**config.mk**
```make
export PLATFORM = asap7
export DESIGN_NAME = unary_acc_nch
export DESIGN_NICKNAME = d
export VERILOG_FILES = /design/src/rtl/unary_acc_nch.sv
export SDC_FILE = /design/constraint.sdc
export NUM_CORES = 1
export LEC_CHECK = 0
export BUFFER_PORTS_ARGS = -buffer_cell BUFx2_ASAP7_75t_R
export CAP_MARGIN = 40
export CORE_AREA = 2.5 2.5 7.6 7.8
export CORNER = TC
export DETAILED_ROUTE_END_ITERATION = 8
export DIE_AREA = 0 0 10.1 10.3
export GPL_TIMING_DRIVEN = 0
export PLACE_DENSITY_LB_ADDON = 0.3
export RECOVER_POWER = 25
export SYNTH_ARGS = -nofsm -noshare
export SYNTH_HDL_FRONTEND = slang
export SYNTH_SLANG_ARGS = --single-unit
```
**constraint.sdc**
```tcl
# times in ps, capacitances in fF
create_clock -name clk -period 310 [get_ports clk]
set_clock_uncertainty 10 [all_clocks]
set_input_delay 77.5 -clock clk [delete_from_list [all_inputs] [get_ports clk]]
set_output_delay 77.5 -clock clk [all_outputs]
set_load 0.5 [all_outputs]
```
**src/rtl/unary_acc_nch.sv**
```systemverilog
// N-lane unary accumulator: counts ones across all lanes into a saturating counter,
// then replays the total as a single thermometer-coded stream on dout.
module unary_acc_nch #(
    parameter int NCH     = 2,
    parameter int CNT_W   = 5,
    parameter int MAX_CNT = 31
) (
    input  logic             clk,
    input  logic             rst,
    input  logic             en,
    input  logic             read_or_write,
    input  logic [NCH-1:0]   din,
    output logic             dout,
    output logic             C,
    output logic             done,
    output logic [CNT_W-1:0] cnt
);

    localparam int POP_W = $clog2(NCH + 1);
    localparam int SUM_W = CNT_W + POP_W + 1;

    typedef enum logic [1:0] {ST_ACC, ST_EMIT, ST_DONE} state_t;

    state_t           state_q, state_d;
    logic [CNT_W-1:0] cnt_q, cnt_d;
    logic [CNT_W-1:0] rem_q, rem_d;
    logic             dout_q, dout_d;
    logic             c_q, c_d;
    logic             done_q, done_d;
    logic [POP_W-1:0] pop;
    logic [CNT_W:0]   acc_sat;

    function automatic logic [POP_W-1:0] popcount(input logic [NCH-1:0] v);
        logic [POP_W-1:0] p;
        p = '0;
        for (int i = 0; i < NCH; i++) begin
            p = p + POP_W'(v[i]);
        end
        return p;
    endfunction

    // Returns {clipped, value}; the sum is formed wide enough that nothing wraps before the compare.
    function automatic logic [CNT_W:0] sat_add(input logic [CNT_W-1:0] a, input logic [POP_W-1:0] b);
        logic [SUM_W-1:0] sum;
        sum = SUM_W'(a) + SUM_W'(b);
        if (sum > SUM_W'(MAX_CNT)) begin
            return {1'b1, CNT_W'(MAX_CNT)};
        end
        return {1'b0, sum[CNT_W-1:0]};
    endfunction

    always_ff @(posedge clk) begin
        if (rst) begin
            state_q <= ST_ACC;
            cnt_q   <= '0;
            rem_q   <= '0;
            dout_q  <= 1'b0;
            c_q     <= 1'b0;
            done_q  <= 1'b0;
        end else begin
            state_q <= state_d;
            cnt_q   <= cnt_d;
            rem_q   <= rem_d;
            dout_q  <= dout_d;
            c_q     <= c_d;
            done_q  <= done_d;
        end
    end

    always_comb begin
        state_d = state_q;
        if (en) begin
            case (state_q)
                ST_ACC:  if (read_or_write) state_d = ST_EMIT;
                ST_EMIT: begin
                    if (!read_or_write)      state_d = ST_ACC;
                    else if (rem_q == '0)    state_d = ST_DONE;
                end
                ST_DONE: if (!read_or_write) state_d = ST_ACC;
                default: state_d = ST_ACC;
            endcase
        end
    end

    // dout and done default low so they only assert for the cycle that calls for them.
    always_comb begin
        cnt_d   = cnt_q;
        rem_d   = rem_q;
        c_d     = c_q;
        dout_d  = 1'b0;
        done_d  = 1'b0;
        pop     = popcount(din);
        acc_sat = sat_add(cnt_q, pop);
        if (en) begin
            case (state_q)
                ST_ACC: begin
                    if (read_or_write) begin
                        rem_d = cnt_q;
                    end else begin
                        cnt_d = acc_sat[CNT_W-1:0];
                        c_d   = c_q | acc_sat[CNT_W];
                    end
                end
                ST_EMIT: begin
                    if (!read_or_write) begin
                        cnt_d = '0;
                        c_d   = 1'b0;
                        rem_d = '0;
                    end else if (rem_q != '0) begin
                        dout_d = 1'b1;
                        rem_d  = rem_q - CNT_W'(1);
                    end else begin
                        done_d = 1'b1;
                    end
                end
                ST_DONE: begin
                    if (!read_or_write) begin
                        cnt_d = '0;
                        c_d   = 1'b0;
                    end
                end
                default: ;
            endcase
        end
    end

    assign dout = dout_q;
    assign C    = c_q;
    assign done = done_q;
    assign cnt  = cnt_q;

endmodule

```
**asap7_excerpts/config.mk**
```make
# From asap7/config.mk (excerpt)
# The design's config.mk overrides what is set with ?=.
export DONT_USE_CELLS          = *x1p*_ASAP7* *xp*_ASAP7*
export DONT_USE_CELLS          += SDF* ICG*
export PLACE_DENSITY ?= 0.60
export MIN_ROUTING_LAYER       ?= M2
export MIN_CLK_ROUTING_LAYER   ?= M4
export MAX_ROUTING_LAYER       ?= M7
```
**asap7_excerpts/tech.lef**
```lef
# From asap7/lef/asap7_tech_1x_201209.lef (excerpt)
LAYER M2
  TYPE ROUTING ;
  DIRECTION HORIZONTAL ;
  WIDTH 0.018 ;
  PITCH 0.045 0.036 ;
END M2
LAYER M3
  TYPE ROUTING ;
  DIRECTION VERTICAL ;
  PITCH 0.036 ;
  WIDTH 0.018 ;
END M3
LAYER M4
  TYPE ROUTING ;
  DIRECTION HORIZONTAL ;
  PITCH 0.048 ;
  WIDTH 0.024 ;
END M4
LAYER M5
  TYPE ROUTING ;
  DIRECTION VERTICAL ;
  PITCH 0.048 ;
  WIDTH 0.024 ;
END M5
LAYER M6
  TYPE ROUTING ;
  DIRECTION HORIZONTAL ;
  PITCH 0.064 ;
  WIDTH 0.032 ;
END M6
LAYER M7
  TYPE ROUTING ;
  DIRECTION VERTICAL ;
  PITCH 0.064 ;
  WIDTH 0.032 ;
  TYPE ROUTING ;
  DIRECTION VERTICAL ;
END M7
# From asap7/lef/asap7sc7p5t_28_R_1x_220121a.lef (excerpt)
SITE asap7sc7p5t
  CLASS CORE ;
  SIZE 0.054 BY 0.270 ;
END asap7sc7p5t
```
**asap7_excerpts/setRC.tcl**
```tcl
# From asap7/setRC.tcl (excerpt)
# Resistance in kohm and capacitance in fF, per um of wire. Final timing uses extracted values instead.
set_layer_rc -layer M2 -resistance 4.62311E-02 -capacitance 1.84542E-01
set_layer_rc -layer M3 -resistance 3.63251E-02 -capacitance 1.53955E-01
set_layer_rc -layer M4 -resistance 2.03083E-02 -capacitance 1.89434E-01
set_layer_rc -layer M5 -resistance 1.93005E-02 -capacitance 1.71593E-01
set_layer_rc -layer M6 -resistance 1.18619E-02 -capacitance 1.76146E-01
set_layer_rc -layer M7 -resistance 1.25311E-02 -capacitance 1.47030E-01
set_wire_rc -signal -resistance 3.23151E-02 -capacitance 1.73323E-01
set_wire_rc -clock -resistance 5.13971E-02 -capacitance 1.44549E-01
```
**asap7_excerpts/cells.lib**
```liberty
/* Excerpt of the cell library that the flow read, with its values unchanged. Cells: for some kinds
   of gate, the type with the most total area after synthesis of the first run. Some cells of the
   worst setup path after layout of the first run are included. Delay tables are given for some arcs
   of that path, cut to the rows and columns near its slews and loads. Where several tables fit an
   arc's edges, the slowest sets its delay; tables that set no delay on this path are left out.
   Further tables are examples, with their first few index points only. All files have the units and
   conditions of the first. Other cells, attributes and tables are omitted. */
/* asap7/lib/NLDM/asap7sc7p5t_AO_RVT_TT_nldm_211120.lib.gz */
library (asap7sc7p5t_AO_RVT_TT_nldm_211120) {
  delay_model : table_lookup;
  capacitive_load_unit (1,ff);
  leakage_power_unit : "1pW";
  time_unit : "1ps";
  voltage_unit : "1V";
  input_threshold_pct_fall : 50;
  input_threshold_pct_rise : 50;
  nom_temperature : 25;
  nom_voltage : 0.7;
  output_threshold_pct_fall : 50;
  output_threshold_pct_rise : 50;
  slew_lower_threshold_pct_fall : 10;
  slew_lower_threshold_pct_rise : 10;
  slew_upper_threshold_pct_fall : 90;
  slew_upper_threshold_pct_rise : 90;
  operating_conditions (PVT_0P7V_25C) {
    process : 1;
    temperature : 25;
    voltage : 0.7;
  }
  lu_table_template (delay_template_7x7_x1) {
    variable_1 : input_net_transition;
    variable_2 : total_output_net_capacitance;
  }
  cell (AO21x1_ASAP7_75t_R) {
    area : 0.08748;
    pin (Y) {
      direction : output;
      function : "(A1 * A2) + (B)";
      max_capacitance : 46.08;
      timing () {
        related_pin : "A1";
        timing_sense : positive_unate;
        timing_type : combinational;
        cell_fall (delay_template_7x7_x1) {
          index_1 ("20, 40");
          index_2 ("0.72, 1.44, 2.88");
          values ( \
            "24.4273, 27.4572, 32.7291", \
            "29.9196, 33.0527, 38.3962" \
          );
        }
      }
    }
    pin (A1) {
      direction : input;
      capacitance : 0.556025;
      rise_capacitance : 0.556025;
      fall_capacitance : 0.547479;
    }
    pin (A2) {
      direction : input;
      capacitance : 0.57002;
      rise_capacitance : 0.57002;
      fall_capacitance : 0.56961;
    }
    pin (B) {
      direction : input;
      capacitance : 0.570737;
      rise_capacitance : 0.56451;
      fall_capacitance : 0.570737;
    }
  }
  cell (AOI21x1_ASAP7_75t_R) {
    area : 0.11664;
    leakage_power () {
      value : 126.959;
    }
    pin (Y) {
      direction : output;
      function : "(!A1 * !B) + (!A2 * !B)";
      max_capacitance : 23.04;
      timing () {
        related_pin : "A1";
        timing_sense : negative_unate;
        timing_type : combinational;
        cell_rise (delay_template_7x7_x1) {
          index_1 ("10, 20, 40");
          index_2 ("0.36, 0.72");
          values ( \
            "9.4793, 11.0027", \
            "11.3523, 13.1862", \
            "14.0244, 16.2676" \
          );
        }
      }
    }
    pin (A1) {
      direction : input;
      capacitance : 1.11252;
      rise_capacitance : 1.09883;
      fall_capacitance : 1.11252;
    }
    pin (A2) {
      direction : input;
      capacitance : 0.963289;
      rise_capacitance : 0.963289;
      fall_capacitance : 0.962465;
    }
    pin (B) {
      direction : input;
      capacitance : 1.13437;
      rise_capacitance : 1.13437;
      fall_capacitance : 1.1324;
    }
  }
}
/* asap7/lib/NLDM/asap7sc7p5t_INVBUF_RVT_TT_nldm_220122.lib.gz */
library (asap7sc7p5t_INVBUF_RVT_TT_nldm_211120) {
  lu_table_template (delay_template_7x7_x1) {
    variable_1 : input_net_transition;
    variable_2 : total_output_net_capacitance;
  }
  cell (INVx1_ASAP7_75t_R) {
    area : 0.04374;
    leakage_power () {
      value : 51.1588;
    }
    pin (Y) {
      direction : output;
      function : "!A";
      max_capacitance : 46.08;
      timing () {
        related_pin : "A";
        timing_sense : negative_unate;
        timing_type : combinational;
        cell_fall (delay_template_7x7_x1) {
          index_1 ("80, 160, 320");
          index_2 ("1.44, 2.88");
          values ( \
            "23.7179, 33.1966", \
            "31.2389, 44.3655", \
            "40.4989, 58.5851" \
          );
        }
      }
    }
    pin (A) {
      direction : input;
      capacitance : 0.619928;
      rise_capacitance : 0.619928;
      fall_capacitance : 0.619647;
    }
  }
}
/* asap7/lib/NLDM/asap7sc7p5t_SEQ_RVT_TT_nldm_220123.lib */
library (asap7sc7p5t_SEQ_RVT_TT_nldm_220123) {
  lu_table_template (delay_template_7x7) {
    variable_1 : input_net_transition;
    variable_2 : total_output_net_capacitance;
  }
  power_lut_template (passive_power_template_7x1) {
    variable_1 : input_transition_time;
  }
  cell (DFFHQNx1_ASAP7_75t_R) {
    area : 0.2916;
    leakage_power () {
      value : 229.737;
    }
    pin (QN) {
      direction : output;
      function : "IQN";
      max_capacitance : 46.08;
      timing () {
        related_pin : "CLK";
        timing_sense : non_unate;
        timing_type : rising_edge;
        cell_fall (delay_template_7x7) {
          index_1 ("10, 20, 40, 80");
          index_2 ("1.44, 2.88");
          values ( \
            "52.3665, 60.6831", \
            "55.6394, 63.9543", \
            "61.2689, 69.5821", \
            "69.0054, 77.3232" \
          );
        }
      }
    }
    pin (CLK) {
      direction : input;
      capacitance : 0.474736;
      rise_capacitance : 0.474467;
      fall_capacitance : 0.474736;
      internal_power () {
        when : "(!D * !QN)";
        fall_power (passive_power_template_7x1) {
          index_1 ("5, 10");
          values ( \
            "0.573837, 0.570405" \
          );
        }
      }
    }
    pin (D) {
      direction : input;
      capacitance : 0.558822;
      rise_capacitance : 0.558822;
      fall_capacitance : 0.555706;
    }
    ff (IQN,IQNN) {
      clocked_on : "CLK";
      next_state : "!D";
    }
  }
}
/* asap7/lib/NLDM/asap7sc7p5t_SIMPLE_RVT_TT_nldm_211120.lib.gz */
library (asap7sc7p5t_SIMPLE_RVT_TT_nldm_211120) {
  lu_table_template (delay_template_7x7_x1) {
    variable_1 : input_net_transition;
    variable_2 : total_output_net_capacitance;
  }
  cell (FAx1_ASAP7_75t_R) {
    area : 0.20412;
    pin (CON) {
      direction : output;
      function : "(!A * !B) + (!A * !CI) + (!B * !CI)";
      max_capacitance : 46.08;
      timing () {
        related_pin : "CI";
        timing_sense : negative_unate;
        timing_type : combinational;
        when : "(!A * B)";
        cell_rise (delay_template_7x7_x1) {
          index_1 ("20, 40, 80");
          index_2 ("1.44, 2.88, 5.76");
          values ( \
            "28.9828, 40.3977, 63.193", \
            "35.5839, 47.0042, 69.6555", \
            "46.6601, 60.2238, 83.0802" \
          );
        }
      }
    }
    pin (SN) {
      direction : output;
      function : "(A * B * !CI) + (A * !B * CI) + (!A * B * CI) + (!A * !B * !CI)";
      max_capacitance : 46.08;
    }
    pin (A) {
      direction : input;
      capacitance : 1.82696;
      rise_capacitance : 1.82329;
      fall_capacitance : 1.82696;
    }
    pin (B) {
      direction : input;
      capacitance : 1.99671;
      rise_capacitance : 1.99586;
      fall_capacitance : 1.99671;
    }
    pin (CI) {
      direction : input;
      capacitance : 1.49446;
      rise_capacitance : 1.4923;
      fall_capacitance : 1.49446;
    }
  }
  cell (NAND2x1_ASAP7_75t_R) {
    area : 0.08748;
    leakage_power () {
      value : 91.2355;
    }
    pin (Y) {
      direction : output;
      function : "(!A) + (!B)";
      max_capacitance : 46.08;
    }
    pin (A) {
      direction : input;
      capacitance : 0.990183;
      rise_capacitance : 0.990183;
      fall_capacitance : 0.953971;
    }
    pin (B) {
      direction : input;
      capacitance : 0.990331;
      rise_capacitance : 0.988843;
      fall_capacitance : 0.990331;
    }
  }
  cell (OR3x1_ASAP7_75t_R) {
    area : 0.08748;
    leakage_power () {
      value : 98.7865;
    }
    pin (Y) {
      direction : output;
      function : "(A) + (B) + (C)";
      max_capacitance : 46.08;
    }
    pin (A) {
      direction : input;
      capacitance : 0.591509;
      rise_capacitance : 0.591509;
      fall_capacitance : 0.589412;
    }
    pin (B) {
      direction : input;
      capacitance : 0.553062;
      rise_capacitance : 0.541743;
      fall_capacitance : 0.553062;
    }
    pin (C) {
      direction : input;
      capacitance : 0.553348;
      rise_capacitance : 0.540973;
      fall_capacitance : 0.553348;
    }
  }
  cell (OR5x1_ASAP7_75t_R) {
    area : 0.11664;
    pin (Y) {
      direction : output;
      function : "(A) + (B) + (C) + (D) + (E)";
      max_capacitance : 46.08;
      timing () {
        related_pin : "E";
        timing_sense : positive_unate;
        timing_type : combinational;
        cell_fall (delay_template_7x7_x1) {
          index_1 ("20, 40, 80");
          index_2 ("1.44, 2.88");
          values ( \
            "52.9409, 60.2208", \
            "56.1852, 63.4548", \
            "61.1164, 68.4875" \
          );
        }
      }
    }
    pin (A) {
      direction : input;
      capacitance : 0.516661;
      rise_capacitance : 0.516661;
      fall_capacitance : 0.515297;
    }
    pin (B) {
      direction : input;
      capacitance : 0.469667;
      rise_capacitance : 0.458156;
      fall_capacitance : 0.469667;
    }
    pin (C) {
      direction : input;
      capacitance : 0.468006;
      rise_capacitance : 0.456165;
      fall_capacitance : 0.468006;
    }
    pin (D) {
      direction : input;
      capacitance : 0.468636;
      rise_capacitance : 0.457041;
      fall_capacitance : 0.468636;
    }
    pin (E) {
      direction : input;
      capacitance : 0.505944;
      rise_capacitance : 0.493509;
      fall_capacitance : 0.505944;
    }
  }
}
```
[Cells and area after synthesis of the first run, for the excerpt's cell types]
Instances and area
  DFFHQNx1: count 15, area 4.374 µm²
  NAND2x1: count 9, area 0.787 µm²
  AOI21x1: count 6, area 0.700 µm²
  OR3x1: count 8, area 0.700 µm²
  INVx1: count 15, area 0.656 µm²
  AO21x1: count 6, area 0.525 µm²
  OR5x1: count 2, area 0.233 µm²
  FAx1: count 1, area 0.204 µm²
  other types (24): count 50, area 5.482 µm²
  all cells: count 112, area 13.661 µm²

[Slew, load and delay along the final worst setup path of the first run]
Loads are pin plus wire capacitance. Wire resistance can move a delay away from a plain table lookup.
Launch
  kind: register to register
  clock arrival at the launching flip-flop: 42.4 ps
Arcs
  DFFHQNx1: arc CLK to QN, edges rise to fall, input wire delay 0.0 ps, input transition 25.9 ps, fanout 2, output load 2.33 fF, cell delay 62.3 ps, output arrival 104.7 ps
  FAx1: arc CI to CON, edges fall to rise, input wire delay 0.2 ps, input transition 31.8 ps, fanout 5, output load 3.86 fF, cell delay 51.9 ps, output arrival 156.8 ps
  INVx1: arc A to Y, edges rise to fall, input wire delay 0.3 ps, input transition 86.7 ps, fanout 4, output load 2.39 fF, cell delay 30.7 ps, output arrival 187.8 ps
  OR5x1: arc E to Y, edges fall to fall, input wire delay 0.1 ps, input transition 36.0 ps, fanout 3, output load 2.07 fF, cell delay 58.6 ps, output arrival 246.5 ps
  AO21x1: arc A1 to Y, edges fall to fall, input wire delay 0.3 ps, input transition 26.9 ps, fanout 1, output load 1.37 fF, cell delay 29.0 ps, output arrival 275.7 ps
  AOI21x1: arc A1 to Y, edges fall to rise, input wire delay 0.2 ps, input transition 14.7 ps, fanout 1, output load 0.62 fF, cell delay 11.5 ps, output arrival 287.4 ps
At the end point
  data arrival time: 287.5 ps
  required time: 330.3 ps
  slack: 42.8 ps

==> flow_metrics.env, run 1 <==
export IMPL_status="finished, final reports clean"
export IMPL_clkSinkCount=15
export IMPL_wire_per_inst_um=1.60
export IMPL_arrival_ps=287
export IMPL_max_vdd_ir_drop_mv=3.32
export IMPL_clk_pin_slew_ps=26
export IMPL_drcViolationCount=0
export IMPL_drt_wl_total_um=263
export IMPL_rsz0062_at_grt="false"
export IMPL_ant_nets=0
export IMPL_area_growth_pct=16.1
export IMPL_setup_viol=0
export IMPL_firstDrtPassIters=2
export IMPL_period_share_pct=86.2
export IMPL_synthesis_nets=119
export IMPL_grt_overflow_total=0
export IMPL_viasPerCell=6.34
export IMPL_hold_path_class="input pin to flip-flop"
export IMPL_power_leakage_nw=13.4
export IMPL_crit_path_top_delay_cell="DFFHQNx1"
export IMPL_clkLatencyLatePin_ps=43
export IMPL_yosysTopAreaCellShare_pct=32.0
export IMPL_drive_above_1_share_pct=32.8
export IMPL_drv_cap=0
export IMPL_yosysTopAreaCell="DFFHQNx1"
export IMPL_fin_crit_ps=267
export IMPL_finalMaxSlewViolations=0
export IMPL_n_antenna_cell=0
export IMPL_die_area_um2=104
export IMPL_startpoint="cnt[0]"
export IMPL_start_kind="flip-flop"
export IMPL_endpoint_kind="flip-flop"
export IMPL_worst_slew_pin_slew_ps=86.7
export IMPL_clockBufferDepth=2
export IMPL_io_pins=14
export IMPL_synth_area_top_cells="DFFHQNx1 (32%), NAND2x1 (5.8%), AOI21x1 (5.1%), OR3x1 (5.1%), INVx1 (4.8%)"
export IMPL_yosys_top_cells_count="DFFHQNx1 (15), INVx1 (15), NAND2x1 (9)"
export IMPL_syn_inst=112
export IMPL_p_per_area_nw_per_um2=7350
export IMPL_worstReg2RegStart="cnt[0]"
export IMPL_post_synth_num_cell_types=32
export IMPL_first_global_vias=952
export IMPL_tns_ps=0
export IMPL_portBuffers=12
export IMPL_min_from="en"
export IMPL_synth_compound_area_share_pct=27.3
export IMPL_synth_seq_cells=15
export IMPL_cts_root_buf="BUFx2"
export IMPL_required_ps=330
export IMPL_synthesis_area_um2=13.7
export IMPL_ctsResizeCount=0
export IMPL_crit_chain="FAx1 > INVx1 > OR5x1 > AO21x1 > AOI21x1"
export IMPL_cp_max_fo=5
export IMPL_start_util_pct=56.0
export IMPL_ys_seq_area_share_pct=32.0
export IMPL_gp_congestion=0.467
export IMPL_synth_comb_area_leader="simple AND/OR/NAND/NOR gates"
export IMPL_postLayoutCellArea_um2=15.9
export IMPL_post_cts_setup_buffer_count=0
export IMPL_max_freq_mhz=3740
export IMPL_hold_ws_ps=47.0
export IMPL_synthSimpleGateAreaFrac_pct=29.2
export IMPL_chipWidth_um=10.1
export IMPL_synthFlopType="DFFHQNx1"
export IMPL_core_um2=24.4
export IMPL_cts_tree="done"
export IMPL_crit_path_max_incr_delay_ps=62
export IMPL_htree_levels=1
export IMPL_path_class="flip-flop to flip-flop"
export IMPL_grt_start_max_net_pins=11
export IMPL_cts_made_buffers=3
export IMPL_grt_pass1_wl_um=432
export IMPL_rows=18
export IMPL_power_mw=0.117
export IMPL_dpl_hpwl_um=210
export IMPL_vias=1040
export IMPL_die_h_um=10.3
export IMPL_hold_viol_final=0
export IMPL_synth_xor_area_share_pct=0
export IMPL_fin_nets=136
export IMPL_avgSynthCellArea_um2=0.122
export IMPL_max_slew_margin_rel_pct=72.9
export IMPL_dr_first_iter_drc_count=31
export IMPL_synth_warnings=1
export IMPL_grt_util_all_layers_pct=3.09
export IMPL_async_reset_ff_share_pct=0
export IMPL_dpl_instance_area_um2=15.6
export IMPL_synthAdderAreaFrac_pct=1.49
export IMPL_hold_buffers=0
## report_power, final
group / internal, mW / switching (mW) / total, mW
Combinational: 0.0107 / 0.0146 / 0.0254
Sequential: 0.0588 / 0.00119 / 0.0600
Clock: 0.0131 / 0.0180 / 0.0312
## worst max-delay path: cells and delay by family, from the launching register on
| kind | cells | cell delay (ps) |
|---|---|---|
| AOI/OAI and AO/OA | 2 | 41 |
| DFF | 1 | 62 |
| and+or+nand+nor | 1 | 59 |
| adders and majority gates | 1 | 52 |
| buffers and inverters | 1 | 31 |
## routing by layer
layer | global-route usage [%] | routed length, um | vias to the layer above
M6 | 0 | 0 | 0
M3 | 5.76 | 130 | 56
M5 | 1.68 | 11 | 0
M4 | 0.433 | 17 | 9
M1 | - | - | 431
M2 | 7.12 | 104 | 544
M7 | 0 | 0 | -
## through the flow
stage,utilization [%],instances,setup slack (ps)
floorplan,-,112,29.1
global placement,63.9,160,-0.272
detailed placement,63.9,160,-2.33
CTS,65.1,164,42.6
global route,65.0,164,34.0
finish,65.0,164,42.8
## path summary, 6_finish.rpt
check / endpoint / slack (ps) / cells past startpoint
worst max-delay path: cnt[1] / 43 / 5
worst min-delay path: dout / 47 / 2
worst max register to register: cnt[1] / 43 / 5
worst min register to register: C / 56 / 2
## sequential cells by signal, summed over array words and instances, names as in the netlist
register  cells
C             1
done          1
state_q       2
rem_q         5
dout          1
cnt           5
## logic make-up after synthesis
| kind of cell | Yosys count |
|---|---|
| compound gates | 32 |
| fa+ha+maj | 1 |
| buf+inv | 23 |
| flops | 15 |
| simple gates | 41 |
## cell type report
type	instances	area [um^2]
fill	138	8.54
multi-input combinational	74	7.92
sequential	15	4.37
tap	36	1.05
timing repair buffer	12	0.875
inverter	17	0.773
buffer	6	0.583
clock buffer	4	0.292
## placed cells by master (no fill, tap or decap), types with 2 or more instances in the layout
| cell type | n |
|---|---|
| AND4x1 | 4 |
| AOI21x1 | 6 |
| AO21x1 | 6 |
| BUFx3 | 2 |
| AND4x2 | 2 |
| OR3x1 | 8 |
| OR5x1 | 2 |
| AO32x2 | 3 |
| INVx1 | 15 |
| BUFx2 | 18 |
| AND3x1 | 2 |
| AND2x2 | 2 |
| OA21x2 | 5 |
| AO32x1 | 2 |
| NOR2x1 | 5 |
| DFFHQNx1 | 15 |
| AND5x1 | 2 |
| OA211x2 | 3 |
| NAND2x1 | 9 |
| OR4x1 | 2 |
| INVx2 | 2 |
| AOI211x1 | 3 |
(Power assumes the default switching activity.)
==> run 2, diff against run 1 <==
--- a/config.mk
+++ b/config.mk
@@ -7,11 +7,12 @@
 export LEC_CHECK = 0
 export BUFFER_PORTS_ARGS = -buffer_cell BUFx2_ASAP7_75t_R
 export CAP_MARGIN = 40
-export CORE_AREA = 2.5 2.5 7.6 7.8
+export CORE_AREA = 2.5 2.5 7.8 8
 export CORNER = TC
 export DETAILED_ROUTE_END_ITERATION = 8
-export DIE_AREA = 0 0 10.1 10.3
+export DIE_AREA = 0 0 10.3 10.5
 export GPL_TIMING_DRIVEN = 0
+export HOLD_SLACK_MARGIN = 12.0
 export PLACE_DENSITY_LB_ADDON = 0.3
 export RECOVER_POWER = 25
 export SYNTH_ARGS = -nofsm -noshare
==> constraint.sdc (replaced) <==
# times in ps, capacitances in fF
create_clock -name clk -period 230 [get_ports clk]
set_clock_uncertainty 10 [all_clocks]
set_input_delay 57.5 -clock clk [delete_from_list [all_inputs] [get_ports clk]]
set_output_delay 57.5 -clock clk [all_outputs]
set_load 0.5 [all_outputs]
==> run 2 against run 1 <==
Global-route usage up 0.14 points. Via count up 8.1%. Sequential power rose by 34%. Utilization is 1.3 points lower. Power rose by 40%. Non-clock buffer count grew 12. Critical endpoint is now cnt[0]. Largest power group unchanged.
==> flow_metrics.env, run 2 (synthesized netlist as in run 1, its figures left out) <==
export IMPL_endpoint_kind="output pin"
export IMPL_clockBufferDepth=2
export IMPL_area_growth_pct=25.3
export IMPL_switchingPower_mw=0.0486
export IMPL_power_mw=0.163
export IMPL_htree_levels=1
export IMPL_status="finished, final reports clean"
export IMPL_hold_viol_final=0
export IMPL_cts_tree="done"
export IMPL_cp_max_fo=3
export IMPL_max_slew_margin_rel_pct=81.2
export IMPL_drive_above_1_share_pct=42.9
export IMPL_p_int_mw=0.115
export IMPL_dpl_instance_area_um2=15.8
export IMPL_die_area_um2=108
export IMPL_wire_per_inst_um=1.65
export IMPL_start_util_pct=50.8
export IMPL_n_antenna_cell=0
export IMPL_drt_wl_total_um=294
export IMPL_postLayoutCellArea_um2=17.1
export IMPL_arrival_ps=157
export IMPL_layout_commonest_cell="BUFx2"
export IMPL_period_share_pct=97.8
export IMPL_grt_util_all_layers_pct=3.23
export IMPL_grt_overflow_total=0
export IMPL_p_per_area_nw_per_um2=9550
export IMPL_worst_slew_pin_slew_ps=60.3
export IMPL_vias=1124
export IMPL_crit_chain="INVx1 > BUFx2"
export IMPL_hold_path_class="input pin to flip-flop"
export IMPL_crit_path_top_delay_cell="DFFHQNx1"
export IMPL_cts_made_buffers=3
export IMPL_core_um2=26.9
export IMPL_rsz0062_at_grt="true"
export IMPL_path_class="flip-flop to output pin"
export IMPL_firstDrtPassIters=2
export IMPL_nFillCells=142
export IMPL_ant_nets=0
export IMPL_max_vdd_ir_drop_mv=4.24
export IMPL_start_kind="flip-flop"
export IMPL_grt_pass1_wl_um=466
export IMPL_tns_ps=0
export IMPL_drv_cap=0
export IMPL_first_global_vias=1045
export IMPL_crit_path_max_incr_delay_ps=62
export IMPL_required_ps=163
export IMPL_io_pins=14
export IMPL_pre_cts_slack_ps=-61.0
export IMPL_fin_nets=148
export IMPL_dpl_hpwl_um=213
export IMPL_clk_pin_slew_ps=29
export IMPL_gp_congestion=0.466
export IMPL_grt_start_max_net_pins=11
export IMPL_power_leakage_nw=15.7
export IMPL_finalMaxSlewViolations=0
export IMPL_portBuffers=12
export IMPL_clkSinkCount=15
export IMPL_dr_first_iter_drc_count=40
export IMPL_drcViolationCount=0
export IMPL_rows=19
export IMPL_viasPerCell=6.31
export IMPL_cts_root_buf="BUFx2"
export IMPL_share_seq_of_total_power_pct=49.2
export IMPL_fin_util_pct=63.7
export IMPL_p_sw_share_pct=29.8
export IMPL_setup_viol=0
export IMPL_pwr_share_clk_pct=26.4
export IMPL_combPwrFrac_pct=24.4
export IMPL_max_freq_mhz=4450
export IMPL_fin_crit_ps=225
export IMPL_worst_slack_ps=5.12
export IMPL_clkLatencyLatePin_ps=44
export IMPL_final_cell_mix="BUFx2 (18), BUFx3 (15), DFFHQNx1 (14), INVx1 (13), NAND2x1 (9)"
export IMPL_die_h_um=10.5
export IMPL_chipWidth_um=10.3
## run 2: changes by cell type in the layout (fill, tap and decap cells not counted), sizes merged
cell	delta
BUF	+12
## run 2: routing by layer
metal / track usage (%) / wire length (um) / vias to the layer above
M1: - / - / 455
M2: 7.61 / 126 / 608
M3: 5.91 / 138 / 53
M4: 1.02 / 20 / 8
M5: 1.12 / 8 / 0
M6: 0 / 0 / 0
M7: 0 / 0 / -
## run 2: path summary, 6_finish.rpt
check / cells after the start / end / from / slack, ps
max: 2 / cnt[0] / cnt[0] / 5
max reg2reg: 5 / cnt[3] / state_q[0] / 5
min reg2reg: 2 / C / C / 57
min: 2 / dout / en / 24
## run 2: power groups by stage
stage | sequential (mW) | clock [mW] | combinational [mW]
4_1_cts | 0.0805 | 0.0437 | 0.0390
3_3_place_gp | 0.0843 | 0 | 0.0348
3_5_place_dp | 0.0843 | 0 | 0.0353
6_report | 0.0805 | 0.0432 | 0.0398
5_1_grt | 0.0806 | 0.0462 | 0.0416
2_1_floorplan | 0.0841 | 0 | 0.0295
## run 2: area by class of cell
class                      count  area, um^2  area share [%]
multi-input combinational     74        7.96            46.5
buffer                         5       0.452            2.64
inverter                      17       0.919            5.37
timing repair buffer          25        2.00            11.7
clock buffer                   4       0.292            1.70
sequential                    15        4.39            25.6
tap                           38        1.11            6.47
## run 2: timing repair
action,in CTS,in global routing
gates resized for setup,1,3
gates cloned,0,0
setup buffers,6,7
pin swaps,1,6
hold buffers,0,0
setup endpoints to repair,10,11
## run 2: worst max-delay path: cells and delay by family, from the launching register on
kind	cells	cell delay, ps
buffers and inverters	2	52
flip-flops	1	62
## run 2: through the flow
stage	hold WS, ps	std cells
global route	23.7	178
finish	24.4	178
CTS	24.0	172
floorplan	51.5	112
detailed placement	57.3	162
global placement	55.9	162
==> run 3, diff against run 2 <==
--- a/config.mk
+++ b/config.mk
@@ -7,10 +7,11 @@
 export LEC_CHECK = 0
 export BUFFER_PORTS_ARGS = -buffer_cell BUFx2_ASAP7_75t_R
 export CAP_MARGIN = 40
-export CORE_AREA = 2.5 2.5 7.8 8
+export CORE_AREA = 2.5 2.5 7.6 7.8
 export CORNER = TC
+export CTS_BUF_LIST = BUFx8_ASAP7_75t_R
 export DETAILED_ROUTE_END_ITERATION = 8
-export DIE_AREA = 0 0 10.3 10.5
+export DIE_AREA = 0 0 10.1 10.3
 export GPL_TIMING_DRIVEN = 0
 export HOLD_SLACK_MARGIN = 12.0
 export PLACE_DENSITY_LB_ADDON = 0.3
==> constraint.sdc (replaced) <==
# times in ps, capacitances in fF
create_clock -name clk -period 225 [get_ports clk]
set_clock_uncertainty 10 [all_clocks]
set_input_delay 56.25 -clock clk [delete_from_list [all_inputs] [get_ports clk]]
set_output_delay 56.25 -clock clk [all_outputs]
set_load 0.5 [all_outputs]
==> run 3 against run 2 <==
Flip-flop and latch count unchanged. Via count is 4.5% higher. Clock power increased by 74%. Utilization up 8.7 points. Power increased by 23%. Critical endpoint is now cnt[0]. Cell count down 0.56%. Non-clock buffer count is 1 higher. Critical path type is now flip-flop to flip-flop. Sequential power increased by 3.6%. Largest cell class unchanged. Die area down 3.8%. Register-to-register slack lost 3 ps. Combinational power up 7.0%.
==> flow_metrics.env, run 3 (synthesized netlist as in run 1, its figures left out) <==
export IMPL_hold_buffers=0
export IMPL_max_vdd_ir_drop_mv=10.0
export IMPL_io_pins=14
export IMPL_endpoint_kind="flip-flop"
export IMPL_max_slew_margin_rel_pct=80.8
export IMPL_grt_start_max_net_pins=11
export IMPL_drt_wl_total_um=303
export IMPL_fin_nets=149
export IMPL_viasPerCell=6.64
export IMPL_hold_path_class="input pin to flip-flop"
export IMPL_final_cell_mix="BUFx3 (15), DFFHQNx1 (14), BUFx2 (14), INVx1 (13), NAND2x1 (9)"
export IMPL_dpl_instance_area_um2=15.9
export IMPL_wire_per_inst_um=1.71
export IMPL_dr_first_iter_drc_count=27
export IMPL_grt_util_all_layers_pct=3.35
export IMPL_grt_overflow_total=0
export IMPL_area_growth_pct=29.4
export IMPL_arrival_ps=243
export IMPL_cts_tree="done"
export IMPL_chipWidth_um=10.1
export IMPL_ant_nets=0
export IMPL_power_leakage_nw=16.5
export IMPL_cts_root_buf="BUFx8"
export IMPL_layout_commonest_cell="BUFx3"
export IMPL_grt_pass1_wl_um=462
export IMPL_rsz0062_at_grt="true"
export IMPL_clkLatencyLatePin_ps=44
export IMPL_vias=1175
export IMPL_fin_crit_ps=222
export IMPL_gp_congestion=0.477
export IMPL_finalMaxSlewViolations=0
export IMPL_clk_pin_slew_ps=14
export IMPL_die_area_um2=104
export IMPL_start_kind="flip-flop"
export IMPL_postLayoutCellArea_um2=17.7
export IMPL_drcViolationCount=0
export IMPL_htree_levels=1
export IMPL_drive_above_1_share_pct=41.8
export IMPL_clockBufferDepth=2
export IMPL_clkSinkCount=15
export IMPL_pre_cts_slack_ps=-69.1
export IMPL_required_ps=246
export IMPL_worst_slack_ps=2.62
export IMPL_max_freq_mhz=4500
export IMPL_start_util_pct=56.0
export IMPL_n_antenna_cell=0
export IMPL_cts_made_buffers=3
export IMPL_hold_viol_final=0
export IMPL_path_class="flip-flop to flip-flop"
export IMPL_die_h_um=10.3
export IMPL_cp_max_fo=3
export IMPL_nFillCells=127
export IMPL_rows=18
export IMPL_dpl_hpwl_um=218
export IMPL_status="finished, final reports clean"
export IMPL_setup_viol=0
export IMPL_period_share_pct=98.8
export IMPL_drv_cap=0
export IMPL_core_um2=24.4
export IMPL_first_global_vias=985
export IMPL_p_per_area_nw_per_um2=11400
export IMPL_worst_slew_pin_slew_ps=61.6
export IMPL_power_mw=0.201
export IMPL_portBuffers=12
export IMPL_firstDrtPassIters=2
run 3: area by class of cell:
| cell class | instances | area [um^2] | share of cell area, % |
|---|---|---|---|
| plain buffers | 5 | 0.539 | 3.05 |
| clock buffers | 3 | 0.525 | 2.97 |
| clock inverters | 1 | 0.0583 | 0.330 |
| inverters | 17 | 1.09 | 6.19 |
| multi-input cells | 74 | 7.93 | 44.9 |
| flip-flops and latches | 15 | 4.39 | 24.8 |
| well taps | 36 | 1.05 | 5.94 |
| repair buffers | 26 | 2.08 | 11.8 |
run 3: final timing paths:
kind          start     end  slack, ps  cells past startpoint
min reg2reg       C       C         57                      2
max          cnt[0]  cnt[0]          3                      5
max reg2reg  cnt[0]  cnt[0]          3                      5
min              en    dout         29                      2
run 3: power by group:
part / total (mW) / internal, mW / switching [mW] / leakage [nW]
sequential: 0.0834 / 0.0822 / 0.00122 / 3.35
clock: 0.0750 / 0.0464 / 0.0286 / 0.767
combinational: 0.0426 / 0.0194 / 0.0232 / 12.3
total: 0.201 / 0.148 / 0.0530 / 16.5
run 3: timing repair:
item,in CTS,in global routing
hold endpoints to repair,0,0
gates resized for setup,2,2
setup buffers,9,5
setup endpoints to repair,11,10
pin swaps,5,4
run 3: worst max-delay path: stages (launching register included):
cell and delay (ps):
DFFHQNx1 58, FAx1 33, INVx1 19, OR5x1 48, AO21x1 28, AOI21x1 12
run 3: layer usage:
| metal | up-vias | track usage [%] | routed length (um) |
|---|---|---|---|
| M7 | - | 0 | 0 |
| M6 | 0 | 0 | 0 |
| M5 | 0 | 0.801 | 6 |
| M4 | 7 | 1.61 | 33 |
| M3 | 76 | 5.99 | 144 |
| M2 | 635 | 7.96 | 119 |
| M1 | 457 | - | - |
run 3: through the flow:
step                TNS, ps  cells  utilization (%)  hold WS (ps)
detailed placement     -413    160             65.2          56.8
global route          -2.82    177             72.4          29.9
finish                    0    177             72.4          28.7
floorplan             -99.9    112                -          51.5
CTS                       0    173             70.9          28.4
global placement       -374    160             65.2          56.8
